===== src/rtl/seg_codes_pkg.sv =====
// Digit codes for the score display segment encoder and the BCD conversion state type.
package seg_codes_pkg;

    typedef enum logic [7:0] {
        DIG_0    = 8'h00,
        DIG_1    = 8'h01,
        DIG_2    = 8'h02,
        DIG_3    = 8'h03,
        DIG_4    = 8'h04,
        DIG_5    = 8'h05,
        DIG_6    = 8'h06,
        DIG_7    = 8'h07,
        DIG_8    = 8'h08,
        DIG_9    = 8'h09,
        CH_S     = 8'h0A,
        CH_R     = 8'h0B,
        CH_C     = 8'h0C,
        CH_E     = 8'h0E,
        CH_L     = 8'h11,
        CH_MINUS = 8'hFE,
        CH_BLANK = 8'hFF
    } seg_code_t;

    typedef enum logic [1:0] {
        ST_IDLE,
        ST_ADJ,
        ST_SHIFT,
        ST_COMMIT
    } conv_state_t;

    function automatic logic [3:0] add3_if_ge5(input logic [3:0] n);
        return (n >= 4'd5) ? n + 4'd3 : n;
    endfunction

    // A nibble above 9 cannot come out of the converter; show minus rather than garbage.
    function automatic logic [7:0] numeral_code(input logic [3:0] n);
        return (n <= 4'd9) ? {4'h0, n} : CH_MINUS;
    endfunction

endpackage


===== src/rtl/bin2bcd_seq.sv =====
// Sequential shift-add-3 binary to BCD converter: one ADJ and one SHIFT cycle per input bit.
// done is high during the COMMIT cycle; start in that cycle chains straight into a new conversion.
module bin2bcd_seq
    import seg_codes_pkg::*;
(
    input  logic        clk,
    input  logic        rst,
    input  logic        start,
    input  logic [7:0]  din,
    output logic        busy,
    output logic        done,
    output logic [11:0] result
);

    conv_state_t r_state;
    conv_state_t w_state_nxt;
    logic [7:0]  r_bin;
    logic [7:0]  w_bin_nxt;
    logic [11:0] r_bcd;
    logic [11:0] w_bcd_nxt;
    logic [2:0]  r_cnt;
    logic [2:0]  w_cnt_nxt;

    always_ff @(posedge clk or posedge rst) begin
        if (rst) begin
            r_state <= ST_IDLE;
            r_bin   <= 8'h00;
            r_bcd   <= 12'h000;
            r_cnt   <= 3'd0;
        end else begin
            r_state <= w_state_nxt;
            r_bin   <= w_bin_nxt;
            r_bcd   <= w_bcd_nxt;
            r_cnt   <= w_cnt_nxt;
        end
    end

    always_comb begin
        w_state_nxt = r_state;
        w_bin_nxt   = r_bin;
        w_bcd_nxt   = r_bcd;
        w_cnt_nxt   = r_cnt;
        case (r_state)
            ST_IDLE: begin
                if (start) begin
                    w_bin_nxt   = din;
                    w_bcd_nxt   = 12'h000;
                    w_cnt_nxt   = 3'd0;
                    w_state_nxt = ST_ADJ;
                end
            end
            ST_ADJ: begin
                w_bcd_nxt   = {add3_if_ge5(r_bcd[11:8]),
                               add3_if_ge5(r_bcd[7:4]),
                               add3_if_ge5(r_bcd[3:0])};
                w_state_nxt = ST_SHIFT;
            end
            ST_SHIFT: begin
                w_bcd_nxt   = {r_bcd[10:0], r_bin[7]};
                w_bin_nxt   = {r_bin[6:0], 1'b0};
                w_cnt_nxt   = r_cnt + 3'd1;
                w_state_nxt = (r_cnt == 3'd7) ? ST_COMMIT : ST_ADJ;
            end
            ST_COMMIT: begin
                if (start) begin
                    w_bin_nxt   = din;
                    w_bcd_nxt   = 12'h000;
                    w_cnt_nxt   = 3'd0;
                    w_state_nxt = ST_ADJ;
                end else begin
                    w_state_nxt = ST_IDLE;
                end
            end
            default: w_state_nxt = ST_IDLE;
        endcase
    end

    assign busy   = (r_state != ST_IDLE);
    assign done   = (r_state == ST_COMMIT);
    assign result = r_bcd;

endmodule


===== src/rtl/score_display_scan.sv =====
// 4-digit multiplexed score display: latches scores through a one-deep pending buffer,
// converts them to BCD and scans "S hhh tt o" (or "LOSE") across the digits.
module score_display_scan
    import seg_codes_pkg::*;
#(
    parameter int REFRESH_DIV = 100000
) (
    input  logic       clk,
    input  logic       rst,
    input  logic [7:0] score,
    input  logic       score_valid,
    input  logic       game_over,
    output logic       busy,
    output logic [7:0] digit_code,
    output logic [3:0] anode
);

    localparam int CNT_W = (REFRESH_DIV > 2) ? $clog2(REFRESH_DIV) : 1;

    logic        w_eng_busy;
    logic        w_eng_done;
    logic        w_eng_start;
    logic [7:0]  w_eng_din;
    logic [11:0] w_eng_result;

    logic        r_pend_flag;
    logic [7:0]  r_pend_val;

    logic [3:0]  r_hund;
    logic [3:0]  r_tens;
    logic [3:0]  r_ones;

    logic [CNT_W-1:0] r_refresh;
    logic             w_wrap;
    logic [1:0]       r_digit_sel;

    logic [3:0][7:0] w_content;
    logic [7:0]      r_digit_code;
    logic [3:0]      r_anode;

    // A strobe in the COMMIT cycle is newer than anything pending, so it is taken directly.
    assign w_eng_start = (score_valid && !w_eng_busy) ||
                         (w_eng_done && (r_pend_flag || score_valid));
    assign w_eng_din   = score_valid ? score : r_pend_val;

    bin2bcd_seq u_bin2bcd (
        .clk    (clk),
        .rst    (rst),
        .start  (w_eng_start),
        .din    (w_eng_din),
        .busy   (w_eng_busy),
        .done   (w_eng_done),
        .result (w_eng_result)
    );

    always_ff @(posedge clk or posedge rst) begin
        if (rst) begin
            r_pend_flag <= 1'b0;
            r_pend_val  <= 8'h00;
        end else if (w_eng_done) begin
            r_pend_flag <= 1'b0;
        end else if (score_valid && w_eng_busy) begin
            r_pend_flag <= 1'b1;
            r_pend_val  <= score;
        end
    end

    always_ff @(posedge clk or posedge rst) begin
        if (rst) begin
            r_hund <= 4'd0;
            r_tens <= 4'd0;
            r_ones <= 4'd0;
        end else if (w_eng_done) begin
            r_hund <= w_eng_result[11:8];
            r_tens <= w_eng_result[7:4];
            r_ones <= w_eng_result[3:0];
        end
    end

    assign busy   = w_eng_busy || r_pend_flag;
    assign w_wrap = (r_refresh == CNT_W'(REFRESH_DIV - 1));

    always_ff @(posedge clk or posedge rst) begin
        if (rst) begin
            r_refresh   <= '0;
            r_digit_sel <= 2'd0;
        end else if (w_wrap) begin
            r_refresh   <= '0;
            r_digit_sel <= r_digit_sel + 2'd1;
        end else begin
            r_refresh   <= r_refresh + CNT_W'(1);
        end
    end

    always_comb begin
        w_content = {4{8'(CH_BLANK)}};
        if (game_over) begin
            w_content[3] = CH_L;
            w_content[2] = DIG_0;
            w_content[1] = CH_S;
            w_content[0] = CH_E;
        end else begin
            w_content[3] = CH_S;
            w_content[2] = (r_hund == 4'd0) ? 8'(CH_BLANK) : numeral_code(r_hund);
            w_content[1] = (r_hund == 4'd0 && r_tens == 4'd0) ? 8'(CH_BLANK)
                                                              : numeral_code(r_tens);
            w_content[0] = numeral_code(r_ones);
        end
    end

    always_ff @(posedge clk or posedge rst) begin
        if (rst) begin
            r_anode      <= 4'b1111;
            r_digit_code <= CH_BLANK;
        end else begin
            r_anode      <= ~(4'b0001 << r_digit_sel);
            r_digit_code <= w_content[r_digit_sel];
        end
    end

    assign anode      = r_anode;
    assign digit_code = r_digit_code;

endmodule


===== config.mk =====
export PLATFORM = asap7
export DESIGN_NAME = score_display_scan
export DESIGN_NICKNAME = d
export VERILOG_FILES = /design/src/rtl/seg_codes_pkg.sv /design/src/rtl/bin2bcd_seq.sv /design/src/rtl/score_display_scan.sv
export SDC_FILE = /design/constraint.sdc
export NUM_CORES = 1
export LEC_CHECK = 0
export ABC_AREA = 1
export BUFFER_PORTS_ARGS = -buffer_cell BUFx2_ASAP7_75t_R
export CAP_MARGIN = 20
export CORE_MARGIN = 3
export CORE_UTILIZATION = 40
export CORNER = BC
export DETAILED_ROUTE_END_ITERATION = 10
export GPL_TIMING_DRIVEN = 0
export PLACE_DENSITY = 0.58
export SLEW_MARGIN = 40
export SYNTH_ARGS = -nofsm -noshare
export SYNTH_HDL_FRONTEND = slang
export SYNTH_SLANG_ARGS = --single-unit

===== constraint.sdc =====
# times in ps, capacitances in fF
create_clock -name clk -period 430 [get_ports clk]
set_input_delay 86 -clock clk [delete_from_list [all_inputs] [get_ports clk]]
set_output_delay 86 -clock clk [all_outputs]
set_load 5 [all_outputs]

# After elaboration in Yosys (flattened, before gate mapping)
# Index checks and enable logic that the tools add are counted.
[classes]
add_sub_neg = 6
multipliers = 0
div = 0
order_cmp = 7
eq_ne = 10
n_shift = 1
muxes = 25
bitwise_logic = 2
reduce_logical = 20
[op_table]
columns = ["operator", "count"]
rows = [
  ["$mux W8", 8],
  ["$pmux W12 S3", 1],
  ["$mux W29", 1],
  ["$add A17 B1 Y17 const B", 1],
  ["$eq A17 B17 Y1 const B", 1],
  ["$mux W17", 1],
  ["$bmux W8 S2", 1],
  ["$pmux W8 S2", 1],
  ["$add A4 B2 Y4 const B", 3],
  ["$ge A4 B3 Y1 const B", 3],
  ["$le A4 B4 Y1 const B", 3],
  ["$mux W12", 1],
  ["$mux W4", 3],
  ["$ne A2 B1 Y1 const B", 5],
  ["$reduce_and A2 Y1", 5],
  ["$logic_not A4 Y1", 2],
  ["$pmux W2 S4", 1],
  ["$pmux W3 S2", 1],
  ["$reduce_bool A2 Y1", 3],
  ["$eq A2 B2 Y1 const B", 2],
  ["$logic_and A1 B1 Y1", 4],
  ["$mux W2", 2],
  ["$not A4 Y4", 1],
  ["$shl A1 B2 Y4 const A", 1],
  ["other kinds (12)", 16],
]
[word_totals]
register_bits = 77
latch_bits = 0
ram_bits = 0
romBits = 0
input_bits = 12
out_inout_bits = 13
elab_cells = 86
n_memories = 0

# Longest topological paths before layout
# Gate-level depths: netlist of the first run.
[logic_depth]
ltp_word = 6
mapped_depth = 9

# Modules after synthesis
# From an unflattened synthesis of the first run, not the netlist that was laid out.
[hier_totals]
cells_unflattened = 494
area_unflattened_um2 = 68.993
[by_module_without_submodules]
columns = ["mod", "instances", "cells_each", "area_per_inst_um2"]
rows = [
  ["score_display_scan", 1, 329, 44.279],
  ["bin2bcd_seq", 1, 165, 24.713],
]

# Worst setup path before layout of the first run
# No wires, ideal clock.
[synth_timing]
path_type = "input port to flip-flop"
startpoint = "input port score_valid"
endpoint = "register u_bin2bcd.r_bcd[11], in the netlist u_bin2bcd.result[11]"
arrival_time_ps = 190.7
t_required_ps = 415.1
setup_slack_ps = 224.5
stages = 7
path_cell_list = "BUFx2 -> AOI21x1 -> NAND2x2 -> BUFx6f -> OAI21x1 -> NAND2x2 -> NAND2x2"
[synth_via]
elab_chain_len = 5
word_cells_on_any_way = 6
classes_between = "eq/ne (1); reduce/logical (5)"
[synth_rtl]
columns = ["element", "line_no", "text"]
rows = [
  ["from (decl)", "score_display_scan.sv:11", "input logic score_valid,"],
  ["$logic_or A1 B1 Y1", "score_display_scan.sv:43", "(w_eng_done && (r_pend_flag || score_valid));"],
  ["$logic_and A1 B1 Y1", "score_display_scan.sv:43", ""],
  ["$logic_or A1 B1 Y1 *", "score_display_scan.sv:42", "assign w_eng_start = (score_valid && !w_eng_busy) ||"],
  ["$ne A2 B1 Y1 (no line) *", "-", ""],
  ["$reduce_and A2 Y1 (no line) *", "-", ""],
  ["to (signal assigned)", "bin2bcd_seq.sv:33", "r_bcd <= w_bcd_nxt;"],
  ["to (decl)", "bin2bcd_seq.sv:19", "logic [11:0] r_bcd;"],
]
# Mark *: on every way between the ends. The rest lies on a longest branch, timed or not.
# A chain may end at the register's enable or synchronous reset.

# Final worst setup path of the first run
[layout_timing]
startpoint = "register u_bin2bcd.r_state[0]"
endpoint = "output port busy"
[layout_via]
elab_chain_len = 2
[layout_rtl]
columns = ["element", "line_no", "text"]
rows = [
  ["from (decl)", "bin2bcd_seq.sv:15", "conv_state_t r_state;"],
  ["from (signal assigned)", "bin2bcd_seq.sv:31", "r_state <= w_state_nxt;"],
  ["$reduce_bool A2 Y1", "bin2bcd_seq.sv:78", "assign busy = (r_state != ST_IDLE);"],
  ["$logic_or A1 B1 Y1", "score_display_scan.sv:80", "assign busy = w_eng_busy || r_pend_flag;"],
  ["to (decl)", "score_display_scan.sv:13", "output logic busy,"],
]
# No other way between the ends.

==> reports/qor.yml, run 1 <==
global_route:
  grt_pass1_vias: 4170
  grt_overflow: 0
  grt_max_degree: 38
  grt_pass1_wl_um: 1960
  grt_use_total_pct: 4.06
run_status:
  outcome: "complete, no violations"
logic_synthesis:
  synth.avg_cell_area_um2: 0.137
  synth_cell_types: 31
  synth_area_um2: 68.0
  ys_ff_latch: 75
  ys_seq_area_share_pct: 41.8
  syn-instance-count: 496
  synth_warnings: 1
critical_path:
  path_buf_inv: 2
  path_cells: "INVx3 > OR3x1 > BUFx2"
  cp_slowest_cell: "DFFASRHQNx1"
  r2r_cells: 8
  crit_arrival_ps: 167
  crit_path_start_kind: "register"
  critPathKind: "register to primary output"
  cp_top_family: "flip-flops"
  max_stage_delay_ps: 60
  end_kind: "primary output"
  cp_max_fo: 4
  r2r-start: "u_bin2bcd.r_state[0]$_DFFE_PP0P_"
  r2r_end: "r_pend_val[2]$_DFFE_PP0P_"
  regToRegSetupSlack_ps: 227
  cp.required_ps: 344
clock_network:
  ctsHoldBuffers: 0
  cts-root-buf: "BUFx4"
  cts.reportedPaths.clkPinSlew_ps: 18
  cts.htree.levels: 3
  cts_tree: "done"
  cts.repair.resized: 0
  clkLatencyLatePin_ps: 47
  cts_num_sinks: 75
  cts_buffer_depth: 2
  cts_buffers: 9
  postCtsSetupBuffers: 0
route:
  wl_m3_um: 558
  routed_wl_um: 1160
  drtIter0Drc: 88
  vias: 4255
  wl_m4_um: 69
  wl_m2_um: 498
  via_per_inst: 6.04
  post_drt_wl_per_cell_um: 1.65
  ant_nets: 0
  drc: 0
  maxUsedRoutingLayer: "M5"
  drtPass1Iterations: 3
floorplan:
  die_area_um2: 362
  die_h_um: 19.0
  start_util_pct: 41.3
  die_w_um: 19.0
  io_pins: 25
  rows: 47
  core_area_um2: 164
finish:
  layout_commonest_cell: "NOR2x1"
  drive_above_1_share_pct: 18.9
  layout.nets: 618
  nFillCells: 850
  final_cell_area_um2: 78.1
  fin_cells: 704
  diodes: 0
  syn2layout_area_growth_pct: 14.8
  final_cell_mix: "NOR2x1 (83), DFFASRHQNx1 (75), TIEHIx1 (75)"
placement:
  place_inst: 689
  port_buffers: 23
  dp.final_hpwl_um: 892
  place_area_um2: 76.3
  gpl.final_weighted_congestion: 0.517
timing:
  fin_skew_ps: 3.11
  finalHoldViolations: 0
  fmax_mhz: 3950
  fin_crit_sh_pct: 58.9
  setup_viol: 0
  max_slew_margin_pct: 82.8
  finalCriticalPeriod_ps: 253
  rsz0062_at_grt: "false"
  worst_pin_slew_ps: 55.2
  setup_tns_ps: 0
  slew_violations: 0
flow_run:
  maxCapViolCount: 0
worst_hold_path:
  hold_path.startpoint: "r_refresh[0]$_DFF_PP0_"
  hold_path_end: "r_refresh[0]$_DFF_PP0_"
  min_path_type: "register to register"
  holdPathStages: 0
power:
  power.density_mw_per_mm2: 15400
  peakVddDrop_mv: 3.50
  p_total_uw: 1210
  power_leakage_uw: 0.0378
## per-stage QoR
stage	hold slack [ps]	setup slack [ps]	util, %
after floorplan	35.0	136	-
after CTS	36.1	174	47.5
after detailed placement	37.0	206	46.4
after global routing	36.5	169	47.5
after global placement	36.7	65.8	46.0
final	35.8	177	47.5
## layer usage
metal  global-route usage, %  vias up
M1                         -     1711
M6                         0        0
M4                      1.37       20
M3                      7.83      109
M7                         0        -
M5                      1.45        0
M2                      9.13     2415
## cells by family (layout without fill, tap and decap cells)
kind of cell | count (synthesis) | count (layout) | share of synthesized area (%)
simple gates | 194 | 194 | 27.2
xor+xnor | 15 | 15 | 3.54
flops | 75 | 75 | 41.8
fa+ha+maj | 1 | 1 | 0.193
other cells | 1 | 75 | 0.0643
compound gates | 124 | 124 | 19.9
buf+inv | 86 | 126 | 7.27
## cell type report
type,count,area (um2),share of cell area [%]
Multi-Input combinational cell,334,34.6,44.3
Inverter,64,3.03,3.88
Clock buffer,14,1.69,2.17
Tap cell,94,2.74,3.51
Sequential cell,75,28.4,36.4
Clock inverter,1,0.0729,0.0934
Tie cell,75,3.28,4.20
Timing Repair Buffer,25,2.32,2.97
Buffer,22,1.94,2.48
## worst max path at each step
stage | startpoint | slack [ps] | endpoint | depth (start not counted)
after floorplan | rst | 136 | anode[0]$_DFF_PP1_ | 1
after global placement | rst | 66 | digit_code[3]$_DFF_PP1_ | 2
after detailed placement | game_over | 206 | digit_code[2]$_DFF_PP1_ | 7
after CTS | u_bin2bcd.r_state[0]$_DFFE_PP0P_ | 174 | busy | 3
after global routing | u_bin2bcd.r_state[0]$_DFFE_PP0P_ | 169 | busy | 3
final | u_bin2bcd.r_state[0]$_DFFE_PP0P_ | 177 | busy | 3
## state kept, by name, indices dropped and copies added, names as in the netlist
| name | flops |
|---|---|
| r_pend_val | 8 |
| anode | 4 |
| u_bin2bcd.r_state | 2 |
| u_bin2bcd.result | 12 |
| r_refresh | 17 |
| r_pend_flag | 1 |
| u_bin2bcd.r_bin | 8 |
| u_bin2bcd.r_cnt | 3 |
| r_tens | 4 |
| r_ones | 4 |
| digit_code | 6 |
| r_hund | 4 |
| r_digit_sel | 2 |
## power breakdown
| part | internal, uW | total [uW] | switching, uW | leakage (uW) |
|---|---|---|---|---|
| Sequential | 339 | 416 | 77.0 | 0.00842 |
| Combinational | 239 | 604 | 365 | 0.0279 |
| Clock | 95.6 | 185 | 89.4 | 0.00139 |
| Total | 674 | 1210 | 531 | 0.0378 |
## synth_stat cells
| cell type | count | share of area [%] |
|---|---|---|
| AND4x1 | 3 | 0.45 |
| NAND2x1 | 64 | 8.2 |
| MAJx2 | 1 | 0.19 |
| AND2x2 | 9 | 1.2 |
| OAI22x1 | 1 | 0.21 |
| AND3x1 | 7 | 0.90 |
| NOR2x1 | 83 | 11 |
| INVx8 | 1 | 0.21 |
| BUFx6f | 4 | 0.86 |
| NAND2x2 | 10 | 2.1 |
| NAND3x1 | 5 | 1.2 |
| INVx2 | 2 | 0.17 |
| AO21x1 | 38 | 4.9 |
| NOR3x1 | 5 | 1.2 |
| XOR2x2 | 13 | 3.1 |
| OR2x2 | 1 | 0.13 |
| DFFASRHQNx1 | 75 | 42 |
| INVx4 | 1 | 0.13 |
| NOR2x2 | 3 | 0.64 |
| OA21x2 | 8 | 1.2 |
| INVx1 | 59 | 3.8 |
| XNOR2x2 | 2 | 0.47 |
| AO221x1 | 1 | 0.21 |
| AOI22x1 | 8 | 1.7 |
| INVx3 | 1 | 0.11 |
| TIEHIx1 | 1 | 0.064 |
| BUFx3 | 3 | 0.39 |
| OR3x1 | 4 | 0.51 |
| OAI21x1 | 43 | 7.4 |
| AOI21x1 | 25 | 4.3 |
| BUFx2 | 15 | 1.6 |
(Power assumes the default switching activity.)
==> run 2: changes to the inputs <==
--- a/config.mk
+++ b/config.mk
@@ -13,7 +13,7 @@
 export CORNER = BC
 export DETAILED_ROUTE_END_ITERATION = 10
 export GPL_TIMING_DRIVEN = 0
-export PLACE_DENSITY = 0.58
+export PLACE_DENSITY = 0.6
 export SLEW_MARGIN = 40
 export SYNTH_ARGS = -nofsm -noshare
 export SYNTH_HDL_FRONTEND = slang
==> constraint.sdc (replaced) <==
# times in ps, capacitances in fF
create_clock -name clk -period 215 [get_ports clk]
set_input_delay 43 -clock clk [delete_from_list [all_inputs] [get_ports clk]]
set_output_delay 43 -clock clk [all_outputs]
set_load 5 [all_outputs]
==> reports/qor.yml, run 2 (synthesis gave the netlist of run 1 again) <==
timing:
  fin_skew_ps: 3.08  # -0.0322 ps
  finalHoldViolations: 0  # unchanged
  slew_violations: 0  # unchanged
  setup_viol: 0  # unchanged
  fmax_mhz: 4910
  setup_tns_ps: 0  # unchanged
  worst_pin_slew_ps: 58.1  # +2.94 ps
  rsz0062_at_grt: "false"
  fin_crit_sh_pct: 94.7
  finalCriticalPeriod_ps: 204
  max_slew_margin_pct: 81.8  # -0.92 points
floorplan:
  die_h_um: 19.0  # unchanged
  io_pins: 25  # unchanged
  rows: 47  # unchanged
  die_w_um: 19.0  # unchanged
  die_area_um2: 362  # unchanged
  start_util_pct: 41.3  # unchanged
  core_area_um2: 164  # unchanged
run_status:
  outcome: "complete, no violations"
critical_path:
  cp.required_ps: 172  # -172 ps
  critPathKind: "register to primary output"
  cp_max_fo: 8  # +4
  crit_arrival_ps: 161  # -7 ps
  r2r-start: "r_refresh[0]$_DFF_PP0_"
  crit_path_start_kind: "register"
  crit_start: "u_bin2bcd.r_state[1]$_DFFE_PP0P_"
  end_kind: "primary output"
route:
  vias: 4243  # -0.28%
  routed_wl_um: 1160  # -0.43%
  drtIter0Drc: 103  # +17%
  drtPass1Iterations: 2  # -1
  via_per_inst: 6.02  # -0.42%
  post_drt_wl_per_cell_um: 1.64  # -0.57%
  ant_nets: 0  # unchanged
  drc: 0  # unchanged
finish:
  drive_above_1_share_pct: 19.0  # +0.13 points
  nFillCells: 878  # +3.3%
  diodes: 0  # unchanged
  layout.nets: 619  # +0.16%
  fin_cells: 705  # +0.14%
  layout_commonest_cell: "NOR2x1"
  top_register: "r_refresh"
  final_cell_mix: "NOR2x1 (83), DFFASRHQNx1 (75), TIEHIx1 (75)"
  largest_reg_flops: 17  # unchanged
  fin_util_pct: 47.6  # +0.15 points
  syn2layout_area_growth_pct: 15.2
power:
  swShare_pct: 43.2  # -0.88 points
  peakVddDrop_mv: 6.16  # +76%
  power.density_mw_per_mm2: 31200  # +100%
  internal-power_uw: 1390  # +110%
  power.share.clock_pct: 16.6  # +1.3 points
  power.share.sequential_pct: 34.0  # -0.5 points
  netSwitchingPower_uw: 1060  # +99%
  power_leakage_uw: 0.0380  # +0.77%
  combPwrFrac_pct: 49.3  # -0.8 points
clock_network:
  cts.reportedPaths.clkPinSlew_ps: 18  # about the same
  ctsHoldBuffers: 0  # unchanged
  cts_num_sinks: 75  # unchanged
  cts.htree.levels: 3  # unchanged
  cts_buffer_depth: 2  # unchanged
  cts_buffers: 9  # unchanged
  clkLatencyLatePin_ps: 48  # about the same
  cts-root-buf: "BUFx4"
  postCtsSetupBuffers: 0  # unchanged
  cts_tree: "done"
  cts.repair.resized: 0  # unchanged
placement:
  port_buffers: 23  # unchanged
  gpl.final_weighted_congestion: 0.510  # -1.4%
  place_inst: 689  # unchanged
  dp.final_hpwl_um: 902  # +1.1%
global_route:
  grt_use_total_pct: 4.06  # about the same
  grt_max_degree: 35  # -7.9%
  grt_pass1_vias: 4111  # -1.4%
  grt_overflow: 0  # unchanged
  grt_pass1_wl_um: 1960  # unchanged
worst_hold_path:
  min_path_type: "primary input to async pin"
flow_run:
  maxCapViolCount: 0  # unchanged
==> run 2: changes by cell type in the layout (fill, tap and decap cells not counted) <==
cell / delta
BUFx16f: -1
BUFx8: -1
BUFx12f: +1
INVx3: -1
BUFx3: +1
BUFx12: +2
==> run 2: final cells by class <==
| class | instances | area, um2 | share of cell area, % |
|---|---|---|---|
| inverters | 64 | 3.03 | 3.87 |
| multi-input cells | 334 | 34.6 | 44.1 |
| tie cells | 75 | 3.28 | 4.19 |
| well taps | 94 | 2.74 | 3.50 |
| repair buffers | 26 | 2.35 | 3.00 |
| flip-flops and latches | 75 | 28.4 | 36.3 |
| clock buffers | 15 | 1.98 | 2.53 |
| plain buffers | 22 | 1.94 | 2.48 |
==> run 2: per-layer routing <==
layer  track usage (%)  wire length, um
M7                   0                0
M6                   0                0
M5                1.52               38
M4                1.41               65
M3                7.69              551
M2                9.21              502
==> run 2: stage by stage <==
stage | power [uW] | instance area, um2 | setup slack (ps) | hold slack, ps
floorplan | 1920 | 71.2 | 30.7 | 35.0
global placement | 2040 | 75.7 | 18.0 | 36.5
detailed placement | 2060 | 76.3 | 15.6 | 37.3
CTS | 2460 | 78.2 | 1.96 | 4.29
global route | 2550 | 78.3 | 3.63 | 3.17
finish | 2440 | 78.3 | 11.4 | 5.72
==> run 2: worst paths after layout <==
| kind | to | slack, ps | cells after the start |
|---|---|---|---|
| min reg2reg | r_refresh[0]$_DFF_PP0_ | 36 | 0 |
| min | u_bin2bcd.r_bin[4]$_DFFE_PP0P_ | 6 | 2 |
| max reg2reg | r_refresh[15]$_DFF_PP0_ | 15 | 6 |
| min in group clk | r_pend_val[1]$_DFFE_PP0P_ | 8 | 2 |
| max in group asynchronous | digit_code[1]$_DFF_PP1_ | 123 | 4 |
| max | busy | 11 | 4 |
==> run 2: power by group through the flow <==
stage	logic (uW)	registers [uW]	clock network [uW]
2_1_floorplan	1090	829	0
3_3_place_gp	1190	845	0
3_5_place_dp	1210	846	0
4_1_cts	1210	834	416
5_1_grt	1270	842	433
6_report	1200	832	406
==> run 2: critical path, cell delays in order, from the launching register on <==
cell and delay (ps):
DFFASRHQNx1 44, BUFx6f 19, INVx8 8, OR3x1 21, BUFx2 20
==> run 3: changes to the inputs <==
--- a/config.mk
+++ b/config.mk
@@ -8,12 +8,12 @@
 export ABC_AREA = 1
 export BUFFER_PORTS_ARGS = -buffer_cell BUFx2_ASAP7_75t_R
 export CAP_MARGIN = 20
-export CORE_MARGIN = 3
+export CORE_MARGIN = 2
 export CORE_UTILIZATION = 40
 export CORNER = BC
 export DETAILED_ROUTE_END_ITERATION = 10
 export GPL_TIMING_DRIVEN = 0
-export PLACE_DENSITY = 0.6
+export PLACE_DENSITY = 0.58
 export SLEW_MARGIN = 40
 export SYNTH_ARGS = -nofsm -noshare
 export SYNTH_HDL_FRONTEND = slang
==> constraint.sdc (replaced) <==
# times in ps, capacitances in fF
create_clock -name clk -period 250 [get_ports clk]
set_input_delay 50 -clock clk [delete_from_list [all_inputs] [get_ports clk]]
set_output_delay 50 -clock clk [all_outputs]
set_load 5 [all_outputs]
==> reports/qor.yml, run 3 (synthesis gave the netlist of run 1 again) <==
worst_hold_path:
  min_path_type: "primary input to async pin"
floorplan:
  die_w_um: 17.0  # -11%
  rows: 47  # unchanged
  die_h_um: 17.0  # -11%
  io_pins: 25  # unchanged
  die_area_um2: 290  # -20%
  core_area_um2: 164  # unchanged
  start_util_pct: 41.3  # unchanged
finish:
  seq_area_um2: 28.4  # unchanged
  top_register: "r_refresh"
  final_cell_mix: "NOR2x1 (83), DFFASRHQNx1 (75), TIEHIx1 (75)"
  syn2layout_area_growth_pct: 14.8
  nFillCells: 845  # -3.8%
  layout_commonest_cell: "NOR2x1"
  diodes: 0  # unchanged
  multi_input_area_um2: 34.6  # unchanged
  largest_reg_flops: 17  # unchanged
  layout.nets: 618  # -0.16%
  drive_above_1_share_pct: 18.7  # -0.27 points
timing:
  rsz0062_at_grt: "false"
  max_slew_margin_pct: 79.2  # -2.7 points
  fin_skew_ps: 3.46  # +0.383 ps
  worst_pin_slew_ps: 66.7  # +8.57 ps
  holdWs_ps: 8.76  # +3.04 ps
  finalCriticalPeriod_ps: 218
  finalHoldViolations: 0  # unchanged
  slew_violations: 0  # unchanged
  setup_tns_ps: 0  # unchanged
  fmax_mhz: 4580
  setup_viol: 0  # unchanged
  fin_ws_ps: 31.6  # +20.2 ps
  fin_crit_sh_pct: 87.4
route:
  maxUsedRoutingLayer: "M5"
  ant_nets: 0  # unchanged
  wl_m4_um: 68  # +4.6%
  vias: 4213  # -0.71%
  via_per_inst: 5.99  # -0.42%
  wl_m2_um: 474  # -5.6%
  drtPass1Iterations: 2  # unchanged
  drc: 0  # unchanged
  post_drt_wl_per_cell_um: 1.59  # -2.8%
  wl_m3_um: 548  # -0.54%
  routed_wl_um: 1120  # -3.1%
  drtIter0Drc: 74  # -28%
global_route:
  grt_overflow: 0  # unchanged
  grt_use_total_pct: 5.05  # +0.99 points
  grt_pass1_vias: 4085  # -0.63%
  grt_max_degree: 38  # +8.6%
  grt_pass1_wl_um: 1910  # -2.3%
clock_network:
  ctsHoldBuffers: 0  # unchanged
  cts.reportedPaths.clkPinSlew_ps: 18  # about the same
  cts_buffer_depth: 2  # unchanged
  cts-root-buf: "BUFx4"
  cts_buffers: 9  # unchanged
  clkLatencyLatePin_ps: 48  # about the same
  cts.repair.resized: 0  # unchanged
  cts.htree.levels: 3  # unchanged
  postCtsSetupBuffers: 0  # unchanged
  cts_num_sinks: 75  # unchanged
  cts_tree: "done"
critical_path:
  end_kind: "primary output"
  cp.required_ps: 200  # +28 ps
  crit_arrival_ps: 168  # +8 ps
  regToRegSetupSlack_ps: 47  # +32 ps
  path_buf_inv: 2  # -1
  cp_max_fo: 4  # -4
  cp_slowest_cell: "DFFASRHQNx1"
  critPathKind: "register to primary output"
  cp_top_family: "flip-flops"
  max_stage_delay_ps: 60  # +17 ps
  path_cells: "INVx3 > OR3x1 > BUFx2"
  crit_path_start_kind: "register"
placement:
  gpl.final_weighted_congestion: 0.535  # +4.9%
  place_ws_ps: 51.7  # +36.1 ps
  dp.final_hpwl_um: 867  # -3.9%
  port_buffers: 23  # unchanged
power:
  peakVddDrop_mv: 5.42  # -12%
  power.density_mw_per_mm2: 26500  # -15%
  power_leakage_uw: 0.0378  # -0.77%
flow_run:
  maxCapViolCount: 0  # unchanged
run_status:
  outcome: "complete, no violations"
-- run 3: changes by cell type in the layout (fill, tap and decap cells not counted), sizes merged --
| cell | previous run | this run |
|---|---|---|
| BUF | 63 | 60 |
| INV | 64 | 65 |
-- run 3: stage by stage --
stage	power, uW	instance area, um2	cells	utilization (%)
2_1_floorplan	1650	71.2	570	-
4_1_cts	2080	78.0	703	47.4
3_5_place_dp	1770	76.3	689	46.4
3_3_place_gp	1750	75.7	687	46.0
6_report	2070	78.0	703	47.4
5_1_grt	2160	78.0	703	47.4
-- run 3: worst paths after layout --
path | end | startpoint | cells past startpoint
min in group clk | r_pend_val[1]$_DFFE_PP0P_ | score[1] | 2
max reg2reg | r_pend_val[2]$_DFFE_PP0P_ | u_bin2bcd.r_state[0]$_DFFE_PP0P_ | 8
max | busy | u_bin2bcd.r_state[0]$_DFFE_PP0P_ | 3
max in group asynchronous | u_bin2bcd.result[11]$_DFFE_PP0P_ | rst | 4
min reg2reg | r_refresh[0]$_DFF_PP0_ | r_refresh[0]$_DFF_PP0_ | 0
min | r_refresh[13]$_DFF_PP0_ | rst | 2
-- run 3: routing by layer --
layer,global-route usage (%),vias to the layer above
M6,0,0
M2,11.3,2366
M7,0,-
M3,10.0,118
M4,1.63,19
M1,-,1710
M5,1.66,0
-- run 3: layout make-up --
cell class / count / share of cell area, %
multi-input cells: 334 / 44.3
well taps: 94 / 3.51
clock inverters: 1 / 0.0934
flip-flops and latches: 75 / 36.4
repair buffers: 25 / 2.97
clock buffers: 13 / 2.09
tie cells: 75 / 4.20
plain buffers: 22 / 2.49
inverters: 64 / 3.89
-- run 3: power by group --
group          switching [uW]  internal, uW  leakage (uW)
Combinational             626           411        0.0279
Sequential                132           583       0.00842
Clock                     153           164       0.00139
